[src/rtl/div_iter.sv]
`default_nettype none
// ============================================================================
// Module   : div_iter
// Purpose  : Iterative radix-2 restoring divider for the RISC-V M extension
//            (DIV, DIVU, REM, REMU). One quotient bit is produced per cycle,
//            followed by a single sign / special-case fix-up cycle and a
//            one-cycle ready pulse.
// Revision : 1.0 - initial release
// ----------------------------------------------------------------------------
// Parameters
//   XLEN    operand / result width (power of two, >= 8), default 32
// Ports
//   CLK     in   1     clock, rising edge
//   RST     in   1     synchronous active-high reset
//   START   in   1     request, sampled only while idle
//   KILL    in   1     flush; aborts an operation in progress
//   OP      in   2     00=DIV 01=DIVU 10=REM 11=REMU
//   RS1     in   XLEN  dividend
//   RS2     in   XLEN  divisor
//   BUSY    out  1     operation in progress (CALC or FIX)
//   RDY     out  1     one-cycle pulse, RESULT valid
//   RESULT  out  XLEN  quotient or remainder, held until next completion
// Build option
//   DIV_FAST_EN  when defined, divide-by-zero and signed overflow skip the
//                iterative phase and go straight to the fix-up cycle.
// ============================================================================
module div_iter #(
   parameter int XLEN = 32
) (
   input  logic            CLK,
   input  logic            RST,
   input  logic            START,
   input  logic            KILL,
   input  logic [1:0]      OP,
   input  logic [XLEN-1:0] RS1,
   input  logic [XLEN-1:0] RS2,
   output logic            BUSY,
   output logic            RDY,
   output logic [XLEN-1:0] RESULT
);

   localparam int              CNT_W    = $clog2(XLEN);
   localparam logic [XLEN-1:0] MOST_NEG = {1'b1, {(XLEN-1){1'b0}}};

   typedef enum logic [1:0] {
      IDLE = 2'd0,
      CALC = 2'd1,
      FIX  = 2'd2,
      DONE = 2'd3
   } state_t;

   state_t state;
   state_t state_next;

   // -------------------------------------------------------------------------
   // Operand decode in IDLE
   // -------------------------------------------------------------------------
   logic            signed_op;
   logic            rs1_neg;
   logic            rs2_neg;
   logic [XLEN-1:0] rs1_mag;
   logic [XLEN-1:0] rs2_mag;
   logic            div0_in;
   logic            ovf_in;
   logic            accept;

   always_comb begin
      signed_op = ~OP[0];
      rs1_neg   = signed_op & RS1[XLEN-1];
      rs2_neg   = signed_op & RS2[XLEN-1];
      // The most-negative value negates to itself, which is its correct
      // magnitude when read as unsigned.
      rs1_mag   = rs1_neg ? -RS1 : RS1;
      rs2_mag   = rs2_neg ? -RS2 : RS2;
      div0_in   = (RS2 == '0);
      ovf_in    = signed_op && (RS1 == MOST_NEG) && (RS2 == '1);
      accept    = (state == IDLE) && START && !KILL;
   end

   // -------------------------------------------------------------------------
   // Datapath registers
   // -------------------------------------------------------------------------
   logic [CNT_W-1:0] cnt;
   logic [XLEN-1:0]  quo;
   logic [XLEN-1:0]  rem;
   logic [XLEN-1:0]  divisor;
   logic [XLEN-1:0]  rs1_orig;
   logic             rem_sel;
   logic             dsign;
   logic             qsign;
   logic             div0;
   logic             ovf;

   // -------------------------------------------------------------------------
   // One restoring step. The shifted partial remainder can need XLEN+1 bits
   // (unsigned divisors above 2^(XLEN-1)), so the trial subtraction is done
   // at that width and its MSB is the borrow.
   // -------------------------------------------------------------------------
   logic [XLEN:0]   shifted;
   logic [XLEN:0]   trial;
   logic            trial_ok;
   logic [XLEN-1:0] rem_step;
   logic [XLEN-1:0] quo_step;

   always_comb begin
      shifted  = {rem, quo[XLEN-1]};
      trial    = shifted - {1'b0, divisor};
      trial_ok = ~trial[XLEN];
      rem_step = trial_ok ? trial[XLEN-1:0] : shifted[XLEN-1:0];
      quo_step = {quo[XLEN-2:0], trial_ok};
   end

   // -------------------------------------------------------------------------
   // Fix-up: restore signs, then apply the architectural special cases,
   // which take priority over whatever the iteration produced.
   // -------------------------------------------------------------------------
   logic [XLEN-1:0] quo_fix;
   logic [XLEN-1:0] rem_fix;
   logic [XLEN-1:0] fix_result;

   always_comb begin
      quo_fix = qsign ? -quo : quo;
      rem_fix = dsign ? -rem : rem;
      if (div0) begin
         quo_fix = '1;
         rem_fix = rs1_orig;
      end else if (ovf) begin
         quo_fix = rs1_orig;
         rem_fix = '0;
      end
      fix_result = rem_sel ? rem_fix : quo_fix;
   end

   // -------------------------------------------------------------------------
   // FSM: state register
   // -------------------------------------------------------------------------
   always_ff @(posedge CLK) begin
      if (RST) begin
         state <= IDLE;
      end else begin
         state <= state_next;
      end
   end

   // -------------------------------------------------------------------------
   // FSM: next state and outputs
   // -------------------------------------------------------------------------
   always_comb begin
      state_next = state;
      BUSY       = 1'b0;
      RDY        = 1'b0;
      case (state)
         IDLE: begin
            if (accept) begin
`ifdef DIV_FAST_EN
               state_next = (div0_in || ovf_in) ? FIX : CALC;
`else
               state_next = CALC;
`endif
            end
         end
         CALC: begin
            BUSY = 1'b1;
            if (KILL) begin
               state_next = IDLE;
            end else if (cnt == '0) begin
               state_next = FIX;
            end
         end
         FIX: begin
            BUSY       = 1'b1;
            state_next = KILL ? IDLE : DONE;
         end
         DONE: begin
            // A kill arriving here is too late to suppress the pulse.
            RDY        = 1'b1;
            state_next = IDLE;
         end
         default: begin
            state_next = IDLE;
         end
      endcase
   end

   // -------------------------------------------------------------------------
   // Datapath update
   // -------------------------------------------------------------------------
   always_ff @(posedge CLK) begin
      if (RST) begin
         cnt      <= '0;
         quo      <= '0;
         rem      <= '0;
         divisor  <= '0;
         rs1_orig <= '0;
         rem_sel  <= 1'b0;
         dsign    <= 1'b0;
         qsign    <= 1'b0;
         div0     <= 1'b0;
         ovf      <= 1'b0;
         RESULT   <= '0;
      end else begin
         case (state)
            IDLE: begin
               if (accept) begin
                  cnt      <= CNT_W'(XLEN - 1);
                  quo      <= rs1_mag;
                  rem      <= '0;
                  divisor  <= rs2_mag;
                  rs1_orig <= RS1;
                  rem_sel  <= OP[1];
                  dsign    <= rs1_neg;
                  qsign    <= rs1_neg ^ rs2_neg;
                  div0     <= div0_in;
                  ovf      <= ovf_in;
               end
            end
            CALC: begin
               quo <= quo_step;
               rem <= rem_step;
               cnt <= cnt - CNT_W'(1);
            end
            FIX: begin
               // A killed operation leaves the previous result visible.
               if (!KILL) begin
                  RESULT <= fix_result;
               end
            end
            default: begin
            end
         endcase
      end
   end

endmodule
`default_nettype wire
[config.mk]
export PLATFORM = asap7
export DESIGN_NAME = div_iter
export DESIGN_NICKNAME = d
export VERILOG_FILES = /design/src/rtl/div_iter.sv
export SDC_FILE = /design/constraint.sdc
export NUM_CORES = 1
export LEC_CHECK = 0
export BUFFER_PORTS_ARGS = -buffer_cell BUFx2_ASAP7_75t_R
export CORE_MARGIN = 2.5
export CORE_UTILIZATION = 62
export CORNER = WC
export CTS_BUF_LIST = BUFx16f_ASAP7_75t_R
export DETAILED_ROUTE_END_ITERATION = 12
export PLACE_DENSITY = 0.83
export SLEW_MARGIN = 10
export SYNTH_ARGS = -nofsm -noshare
export SYNTH_HDL_FRONTEND = slang
export SYNTH_SLANG_ARGS = --single-unit
[constraint.sdc]
# times in ps, capacitances in fF
create_clock -name CLK -period 950 [get_ports CLK]
set_clock_uncertainty 20 [all_clocks]
set_input_delay 190 -clock CLK [delete_from_list [all_inputs] [get_ports CLK]]
set_output_delay 190 -clock CLK [all_outputs]
set_load 5 [all_outputs]
==> flow_metrics.py, run 1 <==
metrics = {
    "synth": {
        "synth_nets": 1735,
        "yosys_warnings": 1,
        "synth_area_leader_cell": "DFFHQNx1",
        "yosysTopAreaCellShare_pct": 24.9,
        "ys_types": 39,
        "syn_area_sq_um": 201,
        "synth_area_leaders": "DFFHQNx1 (25%), XNOR2x2 (9.0%), BUFx2 (7.6%)",
        "ys_ff_latch": 172,
        "netlist_instances": 1664,
        "avgSynthCellArea_sq_um": 0.121,
        "synth_seq_area_share_pct": 24.9,
    },
    "final_layout": {
        "seq_area_sq_um": 50.2,
        "final_area_sq_um": 208,
        "fin_util_pct": 66.0,
        "multiInputGateArea_sq_um": 131,
        "layoutNonFillerInstCount": 1737,
        "area_delta_synth_final_pct": 3.25,
        "drive_above_1_share_pct": 43.3,
        "fin_nets": 1665,
        "fillers": 1623,
        "num_antenna_cells": 0,
    },
    "global_route": {
        "grt.total_usage_pct": 10.3,
        "grt_busiest_layer": "M2",
        "use_m3_pct": 21.1,
        "grt_max_degree": 102,
        "grt_pass1_wl_microns": 7140,
        "grt.m2_usage_pct": 23.3,
        "grt_pass1_vias": 13400,
        "use_m4_pct": 3.28,
        "gr-total-overflow": 0,
    },
    "floorplanning": {
        "die_x_microns": 23.0,
        "start_util_pct": 63.9,
        "io_pins": 104,
        "die_area_sq_um": 530,
        "std_cell_rows": 65,
        "die_h_microns": 23.0,
        "coreArea_sq_um": 315,
    },
    "clocking": {
        "cts_resized": 0,
        "clkLatencyLatePin_ps": 86,
        "cts_buffer_depth": 2,
        "clk_pin_slew_ps": 20,
        "tritoncts": "built",
        "hold_buffers": 0,
        "postCtsSetupBuffers": 0,
        "ctsHtreeMaxLevel": 4,
        "clock_sinks": 172,
        "cts_buffers": 17,
        "root_buffer": "BUFx16f",
    },
    "route": {
        "wirelength_microns": 4730,
        "dr.pass1.iters": 4,
        "vias": 15300,
        "drc": 0,
        "routed_via_density": 8.80,
        "detail_route.wl_per_cell_microns": 2.72,
        "antenna_left": 0,
        "drt_iter0_drc": 505,
    },
    "worst_setup_path": {
        "r2r-start": "rem[0]$_SDFFE_PP0P_",
        "crit_start": "rem[0]$_SDFFE_PP0P_",
        "cp.arrival_ps": 894,
        "cp-end-kind": "register",
        "cp_max_fo": 26,
        "critPathKind": "register to register",
        "start_kind": "register",
        "cp.required_ps": 992,
    },
    "placed_design": {
        "dpl_cell_area_sq_um": 199,
        "place_congestion": 0.608,
        "place_ws_ps": 37.0,
        "post-dp-hpwl_microns": 3580,
        "dpl.cell_count": 1705,
        "port_buffers": 103,
    },
    "power_and_ir_drop": {
        "power_leakage_nw": 2820,
        "powerDensity_nw_per_um2": 2590,
        "p_total_mw": 0.538,
        "vdd_ir_drop_max_uv": 1830,
    },
    "hold_path": {
        "min_from": "RESULT[21]$_SDFFE_PP0P_",
        "hold_path.class": "register to register",
    },
    "status": {
        "status": "finished, final reports clean",
    },
    "sta": {
        "holdWs_ps": 57.6,
        "worst_pin_slew_ps": 272,
        "min_period_ps": 852,
        "slew_violations": 0,
        "hold_viol": 0,
        "fin_crit_sh_pct": 89.7,
        "maxSlewHeadroom_pct": 15.0,
        "rsz0062_at_grt": "false",
        "fmax_mhz": 1170,
        "fin_setup_tns_ps": 0,
        "setup_viol": 0,
        "setup_ws_ps": 97.9,
    },
    "flow_run": {
        "drv_cap": 0,
    },
}
## critical path: stages (launching register included)
cell      delay (ps)
DFFHQNx1         106
INVx1             59
FAx1              49
INVx1             26
MAJx2             38
MAJx2             41
AO21x1            49
AO221x1           66
AO211x2           52
XNOR2x2          111
BUFx5             88
OR4x1             70
OAI21x1           15
AO21x1            30
## cells in the mapped netlist
master    instances
OR2x2            42
NAND3x1          13
OA222x2           1
AO33x2            2
XNOR2x2         113
BUFx2           209
NOR2x1           34
OA21x2           86
NAND2x1          86
AO31x2            1
AOI21x1          12
AND2x2          108
AOI211x1          3
XOR2x2           63
OA33x2            1
AND4x1           25
OA211x2          92
AO221x1          25
AO32x1           46
BUFx3             1
OR4x1            22
MAJx2            19
OR3x1            50
INVx1           113
OAI22x1          32
OR5x1             9
AOI22x1           2
AO21x1          152
AO211x2           3
AND3x1           59
FAx1              1
BUFx4             1
OAI21x1          29
OA31x2            3
AO22x1           17
DFFHQNx1        172
AO222x2           1
OA22x2            3
AND5x1           13
## per-layer routing
| layer | share of wire [%] | vias up | routed length, microns |
|---|---|---|---|
| M7 | 0 | - | 0 |
| M6 | 0 | 0 | 0 |
| M5 | 2.7 | 0 | 128 |
| M4 | 13 | 119 | 622 |
| M3 | 49 | 1140 | 2320 |
| M2 | 35 | 8358 | 1660 |
| M1 | - | 5662 | - |
## worst paths after layout
check                             to  slack, ps  cells past startpoint
min          RESULT[21]$_SDFFE_PP0P_         58                      1
max reg2reg     rem[18]$_SDFFE_PP0P_         98                     13
max             rem[18]$_SDFFE_PP0P_         98                     13
min reg2reg  RESULT[21]$_SDFFE_PP0P_         58                      1
## power by group
part	leakage, nW	switching (mW)	internal, mW
logic	2210	0.0649	0.0741
clock network	164	0.0821	0.120
registers	453	0.0133	0.181
total	2820	0.160	0.375
## flip-flops by register name, indices dropped and copies added, names as in the netlist
register / count
RESULT: 32
cnt: 5
div0: 1
divisor: 32
dsign: 1
ovf: 1
qsign: 1
quo: 32
rem: 32
rem_sel: 1
rs1_orig: 32
state: 2
## cell families after synthesis
kind of cell | Yosys count | synth area share (%)
compound gates | 511 | 28.4
xor+xnor | 176 | 14.0
fa+ha+maj | 20 | 1.34
buf+inv | 324 | 10.1
flops | 172 | 24.9
simple gates | 461 | 21.2
## final cells by class
class,instances,area share (%)
clock buffers,20,3.09
clock inverters,12,1.22
inverters,113,2.39
multi-input cells,1168,62.9
flip-flops and latches,172,24.2
well taps,130,1.83
repair buffers,122,4.40
## cell usage in the layout, fill, tap and decap left out, drive strengths merged, types with 2 or more instances in the layout
| master | n |
|---|---|
| INV | 119 |
| OAI22 | 32 |
| OAI21 | 29 |
| AND4 | 25 |
| AOI211 | 3 |
| CKINVDC | 6 |
| OA21 | 86 |
| NOR2 | 34 |
| AO32 | 46 |
| OR4 | 22 |
| AND5 | 13 |
| AO211 | 3 |
| OR3 | 50 |
| OR5 | 9 |
| AO33 | 2 |
| AND3 | 59 |
| OA211 | 92 |
| AO22 | 17 |
| BUF | 142 |
| OR2 | 42 |
| OA22 | 3 |
| OA31 | 3 |
| XOR2 | 63 |
| NAND2 | 86 |
| AOI22 | 2 |
| DFFHQN | 172 |
| XNOR2 | 113 |
| AO221 | 25 |
| AOI21 | 12 |
| AO21 | 152 |
| AND2 | 108 |
| MAJ | 19 |
| NAND3 | 13 |
No activity file was read; power rests on OpenSTA's default activity.
==> inputs of run 2 (changes only) <==
MAX_ROUTING_LAYER = M5   (was default)
==> run 2 against run 1 <==
  * Total power is 0.23% higher
  * Hold slack better by 1.9 ps
  * Worst setup slack better by 0.16 ps
  * Utilization is 0.43 points lower
  * First-iteration DRC count is 4.2% lower
  * Fmax hardly changed
  * Flip-flop and latch count stayed put
  * Count of clock-buffer cells in the layout is 2 higher
  * Die area stayed put
  * Critical endpoint is now rem[9]$_SDFFE_PP0P_
==> flow_metrics.py, run 2 (synthesis gave the netlist of run 1 again) <==
metrics = {
    "worst_setup_path": {
        "cp_max_fo": 30,
        "cp.required_ps": 988,
        "critPathKind": "register to register",
        "cp.arrival_ps": 890,
        "cp-end-kind": "register",
        "start_kind": "register",
    },
    "sta": {
        "maxSlewHeadroom_pct": 18.6,
        "slew_violations": 0,
        "min_period_ps": 852,
        "worst_pin_slew_ps": 261,
        "fin_setup_tns_ps": 0,
        "hold_viol": 0,
        "setup_viol": 0,
        "fin_crit_sh_pct": 89.7,
        "fmax_mhz": 1170,
        "rsz0062_at_grt": "false",
    },
    "route": {
        "antenna_left": 0,
        "drt_iter0_drc": 484,
        "dr.pass1.iters": 4,
        "vias": 15100,
        "routed_via_density": 8.72,
        "drc": 0,
        "detail_route.wl_per_cell_microns": 2.71,
        "wirelength_microns": 4690,
    },
    "clocking": {
        "cts_buffer_depth": 2,
        "root_buffer": "BUFx16f",
        "cts_resized": 0,
        "cts_buffers": 17,
        "tritoncts": "built",
        "clk_pin_slew_ps": 19,
        "hold_buffers": 0,
        "clock_sinks": 172,
        "clkLatencyLatePin_ps": 86,
        "postCtsSetupBuffers": 0,
        "ctsHtreeMaxLevel": 4,
    },
    "floorplanning": {
        "die_area_sq_um": 530,
        "die_h_microns": 23.0,
        "start_util_pct": 63.9,
        "die_x_microns": 23.0,
        "io_pins": 104,
        "coreArea_sq_um": 315,
        "std_cell_rows": 65,
    },
    "final_layout": {
        "final_common_cell": "DFFHQNx1",
        "drive_above_1_share_pct": 43.2,
        "fin_nets": 1662,
        "num_antenna_cells": 0,
        "final_cell_mix": "DFFHQNx1 (169), AO21x1 (152), XNOR2x2 (113), BUFx2 (113), INVx1 (112)",
        "area_delta_synth_final_pct": 2.58,
        "fin_util_pct": 65.6,
    },
    "global_route": {
        "grt_max_degree": 102,
        "grt.total_usage_pct": 13.4,
        "gr-total-overflow": 0,
        "grt_pass1_wl_microns": 7130,
        "grt_pass1_vias": 13200,
    },
    "placed_design": {
        "port_buffers": 103,
        "post-dp-hpwl_microns": 3570,
        "place_congestion": 0.677,
    },
    "power_and_ir_drop": {
        "powerDensity_nw_per_um2": 2610,
        "power_leakage_nw": 2820,
        "vdd_ir_drop_max_uv": 1920,
    },
    "hold_path": {
        "hold_path.class": "register to register",
    },
    "flow_run": {
        "drv_cap": 0,
    },
    "status": {
        "status": "finished, final reports clean",
    },
}
[run 2: cell count changes in the layout (fill, tap and decap cells not counted), moves of 3 or more]
cell	delta
INVx6	-3
CKINVDCx5p33	-4
INVx5	+4
INVx2	+3
BUFx2	-4
[run 2: routing by layer]
| layer | GRT usage (%) | routed length, microns | up-vias |
|---|---|---|---|
| M4 | 3.39 | 630 | 100 |
| M3 | 20.9 | 2300 | 1109 |
| M5 | 2.09 | 107 | 0 |
| M7 | - | 0 | - |
| M1 | - | - | 5656 |
| M6 | - | 0 | 0 |
| M2 | 23.6 | 1660 | 8261 |
[run 2: path summary, 6_finish.rpt]
check                                from                       to  slack (ps)  cells past startpoint
hold / removal    RESULT[21]$_SDFFE_PP0P_  RESULT[21]$_SDFFE_PP0P_          59                      1
setup reg to reg      rem[0]$_SDFFE_PP0P_      rem[9]$_SDFFE_PP0P_          98                     12
hold reg to reg   RESULT[21]$_SDFFE_PP0P_  RESULT[21]$_SDFFE_PP0P_          59                      1
setup / recovery      rem[0]$_SDFFE_PP0P_      rem[9]$_SDFFE_PP0P_          98                     12
[run 2: per-stage QoR]
step | hold slack [ps] | std cells | instance area, sq um | setup slack (ps) | power [mW]
CTS | 59.4 | 1734 | 206 | 105 | 0.537
floorplan | 54.4 | 1664 | 201 | 46.6 | 0.324
finish | 59.4 | 1734 | 206 | 98.1 | 0.539
global placement | 56.6 | 1702 | 198 | 42.8 | 0.337
detailed placement | 59.3 | 1702 | 198 | 31.2 | 0.338
global route | 61.1 | 1734 | 206 | 72.6 | 0.550
[run 2: worst max-delay path: stages, from the launching register on]
cell,delay (ps)
DFFHQNx1,105
INVx1,55
FAx1,59
INVx1,28
MAJx2,46
MAJx2,47
AO21x1,49
AO221x1,65
AO211x2,41
XNOR2x2,119
BUFx2,107
AO21x1,41
AO32x1,36
[run 2: layout make-up]
class / instances / area (sq um)
sequential: 172 / 50.2
tap: 130 / 3.79
multi-input combinational: 1168 / 131
inverter: 113 / 4.97
fill: 1633 / 108
timing repair buffer: 119 / 8.88
clock inverter: 10 / 0.816
clock buffer: 22 / 7.06
[run 2: report_power, final]
group | switching (mW) | total (mW) | internal [mW]
Clock | 0.0761 | 0.204 | 0.127
Sequential | 0.0136 | 0.196 | 0.181
Combinational | 0.0641 | 0.140 | 0.0739
Total | 0.154 | 0.539 | 0.383
==> inputs of run 3 (changes only) <==
CTS_CLUSTER_SIZE = 28   (was default)
clock period = 937 ps   (was 950 ps; I/O delays follow)
==> run 3 against run 2 <==
  * Fmax increased by 0.54%
  * Utilization is 0.10 points lower
  * Flip-flop and latch count unchanged
  * Non-clock buffer count is 2 higher
  * Largest cell class unchanged
  * Via count fell by 0.21%
  * Sequential power about the same
  * Sequential share of layout area about the same
  * Die area unchanged
  * Design area fell by 0.16%
  * Clock power fell by 3%
==> flow_metrics.py, run 3 (synthesis gave the netlist of run 1 again) <==
metrics = {
    "status": {
        "status": "finished, final reports clean",
    },
    "final_layout": {
        "num_antenna_cells": 0,
        "layoutNonFillerInstCount": 1736,
        "area_delta_synth_final_pct": 2.42,
        "final_cell_mix": "DFFHQNx1 (169), AO21x1 (152), BUFx2 (114)",
        "fin_util_pct": 65.5,
        "final_area_sq_um": 206,
        "final_common_cell": "DFFHQNx1",
        "drive_above_1_share_pct": 43.3,
        "fin_nets": 1664,
        "fillers": 1639,
    },
    "route": {
        "routed_via_density": 8.69,
        "dr.pass1.iters": 4,
        "route.m4.wl_microns": 633,
        "drc": 0,
        "wl_m2_microns": 1690,
        "detail_route.wl_per_cell_microns": 2.70,
        "routed-wl-m3_microns": 2270,
        "drt_iter0_drc": 442,
        "highest_layer": "M5",
        "vias": 15100,
        "antenna_left": 0,
        "wirelength_microns": 4690,
    },
    "hold_path": {
        "hold_path.class": "register to register",
    },
    "placed_design": {
        "dpl_cell_area_sq_um": 199,
        "port_buffers": 103,
        "place_congestion": 0.676,
        "post-dp-hpwl_microns": 3550,
        "dpl.cell_count": 1704,
        "place_ws_ps": 28.6,
    },
    "worst_setup_path": {
        "cp.arrival_ps": 886,
        "cp_max_fo": 30,
        "cp-end-kind": "register",
        "cp.required_ps": 976,
        "start_kind": "register",
        "critPathKind": "register to register",
    },
    "global_route": {
        "grt_pass1_vias": 13200,
        "gr-total-overflow": 0,
        "grt.total_usage_pct": 13.4,
        "grt_max_degree": 66,
        "grt_pass1_wl_microns": 7080,
    },
    "flow_run": {
        "drv_cap": 0,
    },
    "clocking": {
        "cts_resized": 0,
        "hold_buffers": 0,
        "ctsHtreeMaxLevel": 4,
        "tritoncts": "built",
        "cts_buffer_depth": 2,
        "cts_buffers": 17,
        "clk_pin_slew_ps": 20,
        "clkLatencyLatePin_ps": 87,
        "clock_sinks": 172,
        "postCtsSetupBuffers": 0,
        "root_buffer": "BUFx16f",
    },
    "sta": {
        "fmax_mhz": 1180,
        "worst_pin_slew_ps": 258,
        "hold_viol": 0,
        "slew_violations": 0,
        "maxSlewHeadroom_pct": 19.4,
        "holdWs_ps": 56.9,
        "setup_ws_ps": 89.6,
        "fin_crit_sh_pct": 90.4,
        "min_period_ps": 847,
        "fin_setup_tns_ps": 0,
        "setup_viol": 0,
        "rsz0062_at_grt": "false",
    },
    "floorplanning": {
        "die_x_microns": 23.0,
        "coreArea_sq_um": 315,
        "io_pins": 104,
        "die_h_microns": 23.0,
        "std_cell_rows": 65,
        "start_util_pct": 63.9,
        "die_area_sq_um": 530,
    },
    "power_and_ir_drop": {
        "power_leakage_nw": 2810,
        "powerDensity_nw_per_um2": 2610,
        "p_total_mw": 0.537,
        "vdd_ir_drop_max_uv": 1750,
    },
}
run 3: cell count changes in the layout (fill, tap and decap cells not counted):
cell	before	now
BUFx5	2	4
INVx5	5	2
BUFx2	113	114
BUFx6f	1	0
BUFx16f	22	20
INVx6	0	3
INVx2	4	6
run 3: worst max-delay path, stage by stage, from the launching register on:
cell and delay [ps]:
DFFHQNx1 104, INVx1 53, FAx1 60, INVx1 28, MAJx2 46, MAJx2 47, AO21x1 50, AO221x1 65
AO211x2 41, XNOR2x2 118, BUFx2 106, AO21x1 42, AO32x1 36
run 3: worst paths after layout:
path                           startpoint                       to  slack (ps)  cells after the start
hold reg to reg   RESULT[21]$_SDFFE_PP0P_  RESULT[21]$_SDFFE_PP0P_          57                      1
setup / recovery      rem[0]$_SDFFE_PP0P_     rem[10]$_SDFFE_PP0P_          90                     12
setup reg to reg      rem[0]$_SDFFE_PP0P_     rem[10]$_SDFFE_PP0P_          90                     12
hold / removal    RESULT[21]$_SDFFE_PP0P_  RESULT[21]$_SDFFE_PP0P_          57                      1
run 3: layer usage:
layer | up-vias | GRT usage (%)
M7 | - | -
M6 | 0 | -
M5 | 0 | 1.83
M4 | 103 | 3.76
M3 | 1079 | 20.6
M2 | 8252 | 23.4
M1 | 5660 | -
run 3: final cells by class:
cell class | instances | area [sq um] | area share [%]
clock buffers | 20 | 6.42 | 3.11
clock inverters | 12 | 0.977 | 0.474
inverters | 113 | 4.97 | 2.41
multi-input cells | 1168 | 131 | 63.4
flip-flops and latches | 172 | 50.2 | 24.4
well taps | 130 | 3.79 | 1.84
repair buffers | 121 | 9.04 | 4.39
run 3: report_power, final:
group          internal, mW  leakage, nW  total, mW  switching (mW)
Clock                 0.118          157      0.197          0.0783
Sequential            0.184          453      0.198          0.0138
Combinational        0.0749         2200      0.142          0.0653
